--- config.mk ---
export PLATFORM = asap7
export DESIGN_NAME = block_code_scheduler
export DESIGN_NICKNAME = d
export VERILOG_FILES = /design/src/rtl/block_code_scheduler.sv
export SDC_FILE = /design/constraint.sdc
export NUM_CORES = 1
export LEC_CHECK = 0
export ABC_AREA = 1
export BUFFER_PORTS_ARGS = -buffer_cell BUFx2_ASAP7_75t_R
export CAP_MARGIN = 20
export CELL_PAD_IN_SITES_DETAIL_PLACEMENT = 0
export CELL_PAD_IN_SITES_GLOBAL_PLACEMENT = 1
export CORE_ASPECT_RATIO = 1.5
export CORE_MARGIN = 1.5
export CORE_UTILIZATION = 42
export CORNER = WC
export DETAILED_ROUTE_END_ITERATION = 12
export GPL_ROUTABILITY_DRIVEN = 0
export PLACE_DENSITY_LB_ADDON = 0.1
export SLEW_MARGIN = 40
export SYNTH_ARGS = -nofsm -noshare
export SYNTH_HDL_FRONTEND = slang
export SYNTH_SLANG_ARGS = --single-unit
export TNS_END_PERCENT = 1
--- constraint.sdc ---
# times in ps, capacitances in fF
create_clock -name clk -period 540 [get_ports clk]
set_input_delay 81 -clock clk [delete_from_list [all_inputs] [get_ports clk]]
set_output_delay 81 -clock clk [all_outputs]
set_load 2 [all_outputs]
--- src/rtl/block_code_scheduler.sv ---
// Job controller in front of the block-code decoder: round-robin job arbitration,
// one-shot decoder configuration, fixed-length symbol feed and tagged bit drain.
module block_code_scheduler #(
  parameter int DATA_WIDTH    = 8,
  parameter int NUM_SYMBOLS   = 20,
  parameter int DRAIN_TIMEOUT = 4096
) (
  input  logic                  clk,
  input  logic                  rst,
  input  logic [7:0]            req0_code_length,
  input  logic                  req0_valid,
  output logic                  req0_ready,
  input  logic [7:0]            req1_code_length,
  input  logic                  req1_valid,
  output logic                  req1_ready,
  input  logic [DATA_WIDTH-1:0] s0_axis_tdata,
  input  logic                  s0_axis_tvalid,
  input  logic                  s0_axis_tlast,
  output logic                  s0_axis_tready,
  input  logic [DATA_WIDTH-1:0] s1_axis_tdata,
  input  logic                  s1_axis_tvalid,
  input  logic                  s1_axis_tlast,
  output logic                  s1_axis_tready,
  output logic [7:0]            cfg_code_length,
  output logic                  cfg_code_length_valid,
  output logic [DATA_WIDTH-1:0] dec_s_axis_tdata,
  output logic                  dec_s_axis_tvalid,
  output logic                  dec_s_axis_tlast,
  input  logic                  dec_s_axis_tready,
  input  logic                  dec_m_axis_tdata,
  input  logic                  dec_m_axis_tvalid,
  input  logic                  dec_m_axis_tlast,
  output logic                  dec_m_axis_tready,
  output logic                  m_axis_tdata,
  output logic                  m_axis_tvalid,
  output logic                  m_axis_tlast,
  output logic                  m_axis_tuser,
  input  logic                  m_axis_tready,
  output logic                  busy,
  output logic                  cfg_err,
  output logic                  sym_err,
  output logic                  len_err,
  output logic                  timeout
);

  localparam int SYM_W = (NUM_SYMBOLS > 1) ? $clog2(NUM_SYMBOLS) : 1;
  localparam int WD_W  = (DRAIN_TIMEOUT > 1) ? $clog2(DRAIN_TIMEOUT) : 1;
  localparam logic [SYM_W-1:0] LAST_SYM = SYM_W'(NUM_SYMBOLS - 1);
  localparam logic [WD_W-1:0]  WD_LAST  = WD_W'((DRAIN_TIMEOUT > 0) ? DRAIN_TIMEOUT - 1 : 0);

  typedef enum logic [1:0] {IDLE, CFG, FEED, DRAIN} state_t;

  state_t           state_q;
  logic             rr_last_q;
  logic             id_q;
  logic [7:0]       cfg_len_q;
  logic             cfg_valid_q;
  logic [SYM_W-1:0] sym_cnt_q;
  logic [7:0]       bit_cnt_q;
  logic [WD_W-1:0]  wd_cnt_q;
  logic             cfg_err_q;
  logic             sym_err_q;
  logic             len_err_q;
  logic             timeout_q;

  logic                  grant_id;
  logic [7:0]            grant_len;
  logic                  len_ok;
  logic                  accept;
  logic                  in_feed;
  logic                  in_drain;
  logic                  up_valid;
  logic                  up_last;
  logic [DATA_WIDTH-1:0] up_data;
  logic                  sym_hs;
  logic                  sym_last;
  logic                  bit_hs;
  logic                  wd_hit;

  // On a tie the requester that did not win last time is granted.
  assign grant_id  = (req0_valid && req1_valid) ? ~rr_last_q : req1_valid;
  assign grant_len = grant_id ? req1_code_length : req0_code_length;
  assign len_ok    = (grant_len >= 8'd2) && (grant_len <= 8'd7);
  assign accept    = (state_q == IDLE) && (req0_valid || req1_valid) && !rst;
  assign req0_ready = accept && !grant_id;
  assign req1_ready = accept && grant_id;

  assign in_feed  = (state_q == FEED);
  assign in_drain = (state_q == DRAIN);

  assign up_valid = id_q ? s1_axis_tvalid : s0_axis_tvalid;
  assign up_last  = id_q ? s1_axis_tlast  : s0_axis_tlast;
  assign up_data  = id_q ? s1_axis_tdata  : s0_axis_tdata;
  assign sym_last = (sym_cnt_q == LAST_SYM);

  assign dec_s_axis_tvalid = in_feed && up_valid;
  assign dec_s_axis_tdata  = in_feed ? up_data : '0;
  assign dec_s_axis_tlast  = in_feed && sym_last;
  assign s0_axis_tready    = in_feed && !id_q && dec_s_axis_tready;
  assign s1_axis_tready    = in_feed && id_q && dec_s_axis_tready;
  assign sym_hs            = dec_s_axis_tvalid && dec_s_axis_tready;

  assign m_axis_tvalid     = in_drain && dec_m_axis_tvalid;
  assign m_axis_tdata      = in_drain && dec_m_axis_tdata;
  assign m_axis_tlast      = in_drain && dec_m_axis_tlast;
  assign m_axis_tuser      = id_q;
  assign dec_m_axis_tready = in_drain && m_axis_tready;
  assign bit_hs            = m_axis_tvalid && m_axis_tready;

  assign wd_hit = (DRAIN_TIMEOUT != 0) && (wd_cnt_q == WD_LAST);

  assign busy                  = (state_q != IDLE);
  assign cfg_code_length       = cfg_len_q;
  assign cfg_code_length_valid = cfg_valid_q;
  assign cfg_err               = cfg_err_q;
  assign sym_err               = sym_err_q;
  assign len_err               = len_err_q;
  assign timeout               = timeout_q;

  always_ff @(posedge clk) begin
    if (rst) begin
      state_q     <= IDLE;
      rr_last_q   <= 1'b1;
      id_q        <= 1'b0;
      cfg_len_q   <= 8'd0;
      cfg_valid_q <= 1'b0;
      sym_cnt_q   <= '0;
      bit_cnt_q   <= 8'd0;
      wd_cnt_q    <= '0;
      cfg_err_q   <= 1'b0;
      sym_err_q   <= 1'b0;
      len_err_q   <= 1'b0;
      timeout_q   <= 1'b0;
    end else begin
      cfg_valid_q <= 1'b0;
      cfg_err_q   <= 1'b0;
      sym_err_q   <= 1'b0;
      len_err_q   <= 1'b0;
      timeout_q   <= 1'b0;
      case (state_q)
        IDLE: begin
          if (accept) begin
            rr_last_q <= grant_id;
            id_q      <= grant_id;
            // Out-of-range lengths are consumed but never reach the decoder.
            if (len_ok) begin
              cfg_len_q   <= grant_len;
              cfg_valid_q <= 1'b1;
              state_q     <= CFG;
            end else begin
              cfg_err_q <= 1'b1;
            end
          end
        end
        CFG: state_q <= FEED;
        FEED: begin
          if (sym_hs) begin
            sym_err_q <= (up_last != sym_last);
            if (sym_last) begin
              sym_cnt_q <= '0;
              bit_cnt_q <= 8'd0;
              wd_cnt_q  <= '0;
              state_q   <= DRAIN;
            end else begin
              sym_cnt_q <= sym_cnt_q + SYM_W'(1);
            end
          end
        end
        DRAIN: begin
          if (bit_hs && dec_m_axis_tlast) begin
            len_err_q <= (({1'b0, bit_cnt_q} + 9'd1) != {1'b0, cfg_len_q});
            bit_cnt_q <= 8'd0;
            wd_cnt_q  <= '0;
            state_q   <= IDLE;
          end else begin
            if (bit_hs) bit_cnt_q <= bit_cnt_q + 8'd1;
            if (wd_hit) begin
              timeout_q <= 1'b1;
              bit_cnt_q <= 8'd0;
              wd_cnt_q  <= '0;
              state_q   <= IDLE;
            end else begin
              wd_cnt_q <= wd_cnt_q + WD_W'(1);
            end
          end
        end
        default: state_q <= IDLE;
      endcase
    end
  end

endmodule

==> results of run 1 <==
cell families after synthesis:
group | count (synthesis) | synth area share, %
and+or+nand+nor | 142 | 34.4
AOI/OAI and AO/OA | 80 | 21.8
buffers and inverters | 70 | 9.08
DFF | 42 | 29.7
xor gates and xnor gates | 13 | 5.05
stage by stage:
step	hold WS, ps	power, W	utilization (%)	std cells	setup slack [ps]
floorplan	81.1	0.0000990	-	347	96.8
CTS	50.9	0.000152	52.2	516	42.3
detailed placement	84.5	0.000107	51.2	508	48.7
finish	52.6	0.000151	52.2	516	44.9
global route	51.9	0.000155	52.2	516	16.7
global placement	82.7	0.000107	50.9	505	58.1
worst reg2reg max path, delay by kind of cell, from the launching register on:
kind | cells | stage delay, ps
AOI/OAI and AO/OA | 4 | 123
buffers and inverters | 2 | 107
DFF | 1 | 111
and+or+nand+nor | 3 | 132
placed cells by master, fill, tap and decap left out, types with 7 or more instances in the layout:
master     n
OAI21x1   32
DFFHQNx1  42
XOR2x2    11
AOI21x1   19
BUFx2     82
AO21x1    12
NAND3x1   12
OA21x2     7
AND3x1    19
NAND2x1   39
AND2x2    23
NOR2x1    29
AO22x1     8
INVx1     55
flip-flops by register name (all words and copies together) (netlist names):
signal and count:
wd_cnt_q 12, cfg_code_length_valid 1, state_q 2, timeout 1, sym_err 1, rr_last_q 1
len_err 1, cfg_code_length 8, cfg_err 1, m_axis_tuser 1, sym_cnt_q 5, bit_cnt_q 8
area by class of cell:
| class | count | area (um2) | area share, % |
|---|---|---|---|
| Timing Repair Buffer | 85 | 6.25 | 12.5 |
| Tap cell | 88 | 2.57 | 5.15 |
| Inverter | 58 | 2.62 | 5.26 |
| Clock buffer | 8 | 0.904 | 1.81 |
| Multi-Input combinational cell | 235 | 25.3 | 50.7 |
| Sequential cell | 42 | 12.2 | 24.6 |
layer usage:
layer  up-vias  part of all wire, %  GRT usage (%)
M2        1517                   38           12.3
M4          17                   12           4.21
M3         134                   47           12.7
M7           -                    0              0
M6           0                    0              0
M1        1265                    -              -
M5           0                  2.5           1.78
power groups by stage:
| stage | logic (W) | registers [W] | clock network (W) |
|---|---|---|---|
| after detailed placement | 0.0000288 | 0.0000785 | 0 |
| after global routing | 0.0000302 | 0.0000755 | 0.0000493 |
| after global placement | 0.0000283 | 0.0000785 | 0 |
| after CTS | 0.0000289 | 0.0000755 | 0.0000474 |
| final | 0.0000285 | 0.0000755 | 0.0000467 |
| after floorplan | 0.0000206 | 0.0000784 | 0 |
worst min-delay path by stage:
stage                          start  slack (ps)         to  depth (start not counted)
CTS                 dec_m_axis_tlast          51    timeout                          3
global route        dec_m_axis_tlast          52    len_err                          4
floorplan                  rr_last_q          81  rr_last_q                          1
finish              dec_m_axis_tlast          53    len_err                          4
detailed placement         rr_last_q          84  rr_last_q                          1
global placement           rr_last_q          83  rr_last_q                          1
==> flow_summary.toml, run 1 <==
[run_status]
status = "complete, no violations"

[timing]
finalSetupViolCount = 0
post-route-period-util_pct = 91.7
rsz0062_at_grt = "false"
final_max_slew_viol_count = 0
worst_slew_pin_slew_ps = 147
slew_headroom_pct = 54.0
fin_tns_setup_ps = 0
finalCriticalPeriod_ps = 495
hold_viol_final = 0
fin_worst_skew_ps = 5.40
fmax_ghz = 2.02

[power]
power_density_nw_per_um2 = 3020
pwr-share-seq_pct = 50.1
p_int_w = 0.000109
p_comb_share_pct = 18.9
peakVddDrop_v = 0.00126
p_leak_nw = 634
switchingPower_w = 0.0000410
switching_share_pct = 27.2
clockPowerShare_pct = 31.0

[setup_path]
cp_slowest_stage_delay_ps = 111
critPathMaxFanout = 14
end_kind = "register"
crit_slowest_cell = "DFFHQNx1"
endpoint = "bit_cnt_q[1]"
reg2reg_to = "bit_cnt_q[1]"
worstPathArrival_ps = 554
cp_num_cells = 9
critPathRequiredTime_ps = 599
crit_top_cell = "NAND2x2"
crit_path_start_kind = "register"
ff2ff_setup_slack_ps = 45
crit_family = "simple AND/OR/NAND/NOR gates"
r2r-start = "state_q[1]"
crit_buf_inv = 2
critPathLaunch = "state_q[1]"
path_cells = "INVx4 > NAND2x2 > AOI21x1 > NAND2x2 > OAI21x1 > NAND2x2 > BUFx2 > OAI21x1 > AOI21x1"
r2r_cells = 9
path_class = "reg2reg"

[layout]
n_fill_cell = 557
drive_gt1_share_pct = 34.8
final_area_um2 = 49.9
antenna_cells = 0
syn2layout_area_growth_pct = 20.8
nets = 472

[drt]
wl_m2_um = 317
drc = 0
wl_um = 834
wire_per_inst_um = 1.62
wl_m3_um = 390
drtIter0Drc = 43
vias = 2933
first_pass_iters = 4
routed-wl-m4_um = 104
ant_nets = 0
routed_via_density = 5.68

[synth]
synth_fp_nets = 392
synth_area_leaders = "DFFHQNx1 30%, OAI21x1 9.0%, NAND2x1 8.3%, NOR2x1 6.1%, INVx1 5.8%"
yosys.area.top_type_share_pct = 29.7
yosysMostFrequentCell = "INVx1"
synth_top_area_cell = "DFFHQNx1"
synth_warnings = 1
syn_inst = 347
synth_common_cells = "55 x INVx1, 42 x DFFHQNx1, 39 x NAND2x1"
yosysSeqAreaShare_pct = 29.7
async_flop_share_pct = 0
ys.flop_type = "DFFHQNx1"
netlist-cell-type-count = 30
ys_ff_latch = 42
netlist_area_um2 = 41.3
avgSynthCellArea_um2 = 0.119

[cts]
cts-htree-levels = 2
cts_tree = "done"
cts_hold_buf = 0
cts_setup_buffers = 0
cts.sinks = 42
postCtsResizedCells = 0
clk_latency_ps = 83
cts_buffers = 5
clockBufferDepth = 2
cts_root_buf = "BUFx4"
clk_pin_slew_worst_paths_ps = 38

[die]
die_area_um2 = 168
die_y_um = 15.1
core_area_um2 = 95.6
rows = 44
ios = 78
die_w_um = 11.1
initial_core_util_pct = 43.2

[grt]
grt_max_degree = 15
grt-ovfl-total = 0
grt.total_usage_pct = 6.36
grt_pass1_vias = 3000
grt_pass1_wl_um = 1390

[hold_path]
hold_path.class = "in2reg"

[flow_run]
cap_violations = 0

[place]
placed_area_um2 = 49.0
place_hpwl_um = 701
numPortBuffers = 77
Power figures use the tool's default switching activity.
==> run 2, diff against run 1 <==
--- a/config.mk
+++ b/config.mk
@@ -7,7 +7,7 @@
 export LEC_CHECK = 0
 export ABC_AREA = 1
 export BUFFER_PORTS_ARGS = -buffer_cell BUFx2_ASAP7_75t_R
-export CAP_MARGIN = 20
+export CAP_MARGIN = 5
 export CELL_PAD_IN_SITES_DETAIL_PLACEMENT = 0
 export CELL_PAD_IN_SITES_GLOBAL_PLACEMENT = 1
 export CORE_ASPECT_RATIO = 1.5
@@ -17,7 +17,6 @@
 export DETAILED_ROUTE_END_ITERATION = 12
 export GPL_ROUTABILITY_DRIVEN = 0
 export PLACE_DENSITY_LB_ADDON = 0.1
-export SLEW_MARGIN = 40
 export SYNTH_ARGS = -nofsm -noshare
 export SYNTH_HDL_FRONTEND = slang
 export SYNTH_SLANG_ARGS = --single-unit
==> constraint.sdc (replaced) <==
# times in ps, capacitances in fF
create_clock -name clk -period 500 [get_ports clk]
set_input_delay 75 -clock clk [delete_from_list [all_inputs] [get_ports clk]]
set_output_delay 75 -clock clk [all_outputs]
set_load 2 [all_outputs]
==> flow_summary.toml, run 2 (synthesis results as in run 1) <==
[drt]
ant_nets = 0
wl_um = 835
drtIter0Drc = 26
wire_per_inst_um = 1.62
wl_m2_um = 310
routed-wl-m4_um = 102
drc = 0
routed_via_density = 5.71
vias = 2950
first_pass_iters = 2
wl_m3_um = 399

[layout]
syn2layout_area_growth_pct = 21.3
antenna_cells = 0
final_area_um2 = 50.1
drive_gt1_share_pct = 35.0
layout.cells.most_common = "BUFx2"
nets = 473
final_cell_mix = "84 x BUFx2, 55 x INVx1, 42 x DFFHQNx1"
largest_register_ff_count = 12
top_register = "wd_cnt_q"

[die]
ios = 78
die_y_um = 15.1
initial_core_util_pct = 43.2
rows = 44
die_area_um2 = 168
die_w_um = 11.1
core_area_um2 = 95.6

[cts]
cts_root_buf = "BUFx4"
cts-htree-levels = 2
cts_buffers = 5
cts.sinks = 42
clockBufferDepth = 2
clk_pin_slew_worst_paths_ps = 38
clk_latency_ps = 82
cts_hold_buf = 0
cts_tree = "done"

[flow_run]
cap_violations = 0

[place]
place_hpwl_um = 702
placed_area_um2 = 49.0
numPortBuffers = 77

[timing]
finalCriticalPeriod_ps = 472
fmax_ghz = 2.12
fin_worst_skew_ps = 5.84
slew_headroom_pct = 45.7
holdWs_ps = 46.5
fin_tns_setup_ps = 0
final_max_slew_viol_count = 0
finalSetupViolCount = 0
rsz0062_at_grt = "false"
hold_viol_final = 0
worst_slew_pin_slew_ps = 174
post-route-period-util_pct = 94.4

[grt]
grt_pass1_wl_um = 1390
grt_pass1_vias = 3022
grt_max_degree = 21
grt.total_usage_pct = 6.38
grt-ovfl-total = 0

[run_status]
status = "complete, no violations"

[setup_path]
critPathMaxFanout = 9
path_class = "reg2out"
r2r_cells = 9
path_cells = "INVx4 > NAND2x2 > NOR2x1 > AO22x1 > BUFx2"
worstPathArrival_ps = 397
crit_slowest_cell = "DFFHQNx1"
cp_num_cells = 5
cp_slowest_stage_delay_ps = 112
critPathRequiredTime_ps = 425
crit_family = "flip-flops"
end_kind = "primary output"
crit_buf_inv = 2
ff2ff_setup_slack_ps = 45
crit_path_start_kind = "register"

[hold_path]
hold_path.class = "in2reg"
worstHoldPathCells = 3

[power]
p_leak_nw = 641
power_density_nw_per_um2 = 3320
peakVddDrop_v = 0.00121
finalPower_w = 0.000166
==> run 2: routing by layer <==
| layer | GRT usage, % | up-vias | part of all wire (%) |
|---|---|---|---|
| M7 | 0 | - | 0 |
| M6 | 0 | 0 | 0 |
| M5 | 1.92 | 0 | 2.6 |
| M4 | 4.14 | 23 | 12 |
| M3 | 12.7 | 122 | 48 |
| M2 | 12.4 | 1538 | 37 |
| M1 | - | 1267 | - |
==> run 2: timing repair <==
action,in CTS,in global routing
setup buffers,1,0
endpoints found under the setup margin,2,0
gates resized for setup,0,0
==> run 2: worst min-delay path, stage by stage <==
cell and delay, ps:
BUFx2 25, AOI21x1 24, AND3x1 28
==> run 2: area by class of cell <==
cell class / count / area, um2
Inverter: 58 / 2.62
Clock buffer: 7 / 0.919
Fill cell: 594 / 45.5
Timing Repair Buffer: 86 / 6.36
Multi-Input combinational cell: 235 / 25.3
Sequential cell: 42 / 12.2
Clock inverter: 1 / 0.0729
Tap cell: 88 / 2.57
==> run 2: report_power, final <==
part / total, W / internal, W / switching (W)
registers: 0.0000815 / 0.0000799 / 0.00000149
logic: 0.0000309 / 0.0000129 / 0.0000176
clock network: 0.0000538 / 0.0000279 / 0.0000259
==> run 2: final timing paths <==
path / start / to
min reg2reg: rr_last_q / rr_last_q
min: dec_m_axis_tlast / timeout
max: state_q[1] / dec_s_axis_tdata[3]
max reg2reg: state_q[1] / wd_cnt_q[11]
==> run 2: per-stage QoR <==
stage	std cells	setup slack (ps)	util (%)
6_report	517	28.0	52.4
5_1_grt	517	5.60	52.4
3_5_place_dp	508	39.4	51.2
2_1_floorplan	347	56.8	-
4_1_cts	517	22.9	52.4
3_3_place_gp	508	44.1	51.2
==> run 3, diff against run 2 <==
--- a/config.mk
+++ b/config.mk
@@ -17,6 +17,7 @@
 export DETAILED_ROUTE_END_ITERATION = 12
 export GPL_ROUTABILITY_DRIVEN = 0
 export PLACE_DENSITY_LB_ADDON = 0.1
+export SETUP_SLACK_MARGIN = 30.0
 export SYNTH_ARGS = -nofsm -noshare
 export SYNTH_HDL_FRONTEND = slang
 export SYNTH_SLANG_ARGS = --single-unit
==> flow_summary.toml, run 3 (synthesis results as in run 1) <==
[run_status]
status = "complete, no violations"

[die]
die_w_um = 11.1
rows = 44
die_area_um2 = 168
die_y_um = 15.1
initial_core_util_pct = 43.2
core_area_um2 = 95.6
ios = 78

[power]
switching_share_pct = 27.1
switchingPower_w = 0.0000453
p_leak_nw = 647
clockPowerShare_pct = 32.3
peakVddDrop_v = 0.00121
pwr-share-seq_pct = 48.8
p_comb_share_pct = 19.0
p_int_w = 0.000121
power_density_nw_per_um2 = 3320

[cts]
cts_root_buf = "BUFx4"
clk_latency_ps = 82
cts_tree = "done"
cts_buffers = 5
cts-htree-levels = 2
clockBufferDepth = 2
clk_pin_slew_worst_paths_ps = 38
cts.sinks = 42

[place]
place_hpwl_um = 702
numPortBuffers = 77
place_ws_ps = 39.4

[drt]
drc = 0
first_pass_iters = 2
routed_via_density = 5.69
wl_um = 835
vias = 2946
ant_nets = 0
drtIter0Drc = 24
wire_per_inst_um = 1.61

[timing]
slew_headroom_pct = 46.0
finalSetupViolCount = 0
fin_worst_skew_ps = 5.86
worst_slew_pin_slew_ps = 173
post-route-period-util_pct = 92.3
hold_viol_final = 0
finalCriticalPeriod_ps = 462
setup_slack_ps = 38.3
final_max_slew_viol_count = 0
fin_tns_setup_ps = 0
fmax_ghz = 2.17
rsz0062_at_grt = "true"

[setup_path]
worstPathArrival_ps = 387
r2r-start = "state_q[1]"
critPathLaunch = "state_q[1]"
crit_buf_inv = 2
reg2reg_to = "wd_cnt_q[11]"
r2r_cells = 9
path_cells = "BUFx3 > AND2x2 > OA21x2 > AND3x2 > BUFx2"
critPathMaxFanout = 4
cp_slowest_stage_delay_ps = 105
end_kind = "primary output"
critPathRequiredTime_ps = 425
crit_path_start_kind = "register"
path_class = "reg2out"
crit_slowest_cell = "DFFHQNx1"
crit_family = "flip-flops"
ff2ff_setup_slack_ps = 46

[grt]
grt.total_usage_pct = 6.38
grt_pass1_wl_um = 1390
grt_max_degree = 21
grt_pass1_vias = 3022
grt-ovfl-total = 0

[layout]
drive_gt1_share_pct = 35.8
antenna_cells = 0
layout.cells.most_common = "BUFx2"
final_cell_mix = "83 x BUFx2, 55 x INVx1, 42 x DFFHQNx1"
top_register = "wd_cnt_q"
largest_register_ff_count = 12
nets = 474
syn2layout_area_growth_pct = 21.9

[hold_path]
holdPathEnd = "timeout"
min_from = "dec_m_axis_tlast"
worstHoldPathCells = 3
hold_path.class = "in2reg"

[flow_run]
cap_violations = 0
## run 3: what timing repair did
item                                    in CTS  in global routing
endpoints found under the setup margin      10                 16
hold buffers                                 0                  0
pin swaps                                    1                  0
setup buffers                                1                  1
resized for setup                            0                  4
## run 3: final cells by class
type                            count  area [um2]
Sequential cell                    42        12.2
Clock buffer                        7       0.919
Inverter                           58        2.62
Tap cell                           88        2.57
Timing Repair Buffer               87        6.46
Clock inverter                      1      0.0729
Fill cell                         597        45.3
Multi-Input combinational cell    235        25.4
## run 3: worst max path at each step
stage / end / slack [ps] / depth (start not counted)
after CTS: dec_s_axis_tdata[2] / 23 / 5
final: req0_ready / 38 / 5
after global routing: bit_cnt_q[4] / 18 / 8
after floorplan: bit_cnt_q[1] / 57 / 8
after global placement: cfg_code_length[2] / 44 / 10
after detailed placement: cfg_code_length[1] / 39 / 10
## run 3: per-stage QoR
step	instances	instance area (um2)	power [W]	utilization [%]	hold WS (ps)
global placement	508	49.0	0.000116	51.2	87.7
detailed placement	508	49.0	0.000116	51.2	85.9
floorplan	347	41.3	0.000107	-	81.1
CTS	517	50.1	0.000168	52.4	43.8
global route	518	50.3	0.000173	52.6	46.4
finish	518	50.3	0.000167	52.6	46.5
## run 3: power by group through the flow
stage          clock network (W)  registers (W)   logic, W
3_3_place_gp                   0      0.0000848  0.0000312
2_1_floorplan                  0      0.0000847  0.0000222
3_5_place_dp                   0      0.0000848  0.0000312
6_report               0.0000539      0.0000815  0.0000317
5_1_grt                0.0000577      0.0000815  0.0000335
4_1_cts                0.0000549      0.0000815  0.0000314
## run 3: routing by layer
layer  GRT usage (%)  vias to the layer above  wire length [um]
M1                 -                     1269                 -
M2              12.4                     1531               308
M3              12.7                      123               402
M4              4.14                       23               102
M5              1.92                        0                22
M6                 0                        0                 0
M7                 0                        -                 0
## run 3: tightest hold or removal path, delay by kind of cell
kind,cells,cell delay [ps]
AO/OA/AOI/OAI,1,24
buffers and inverters,1,25
AND/OR/NAND/NOR,1,28
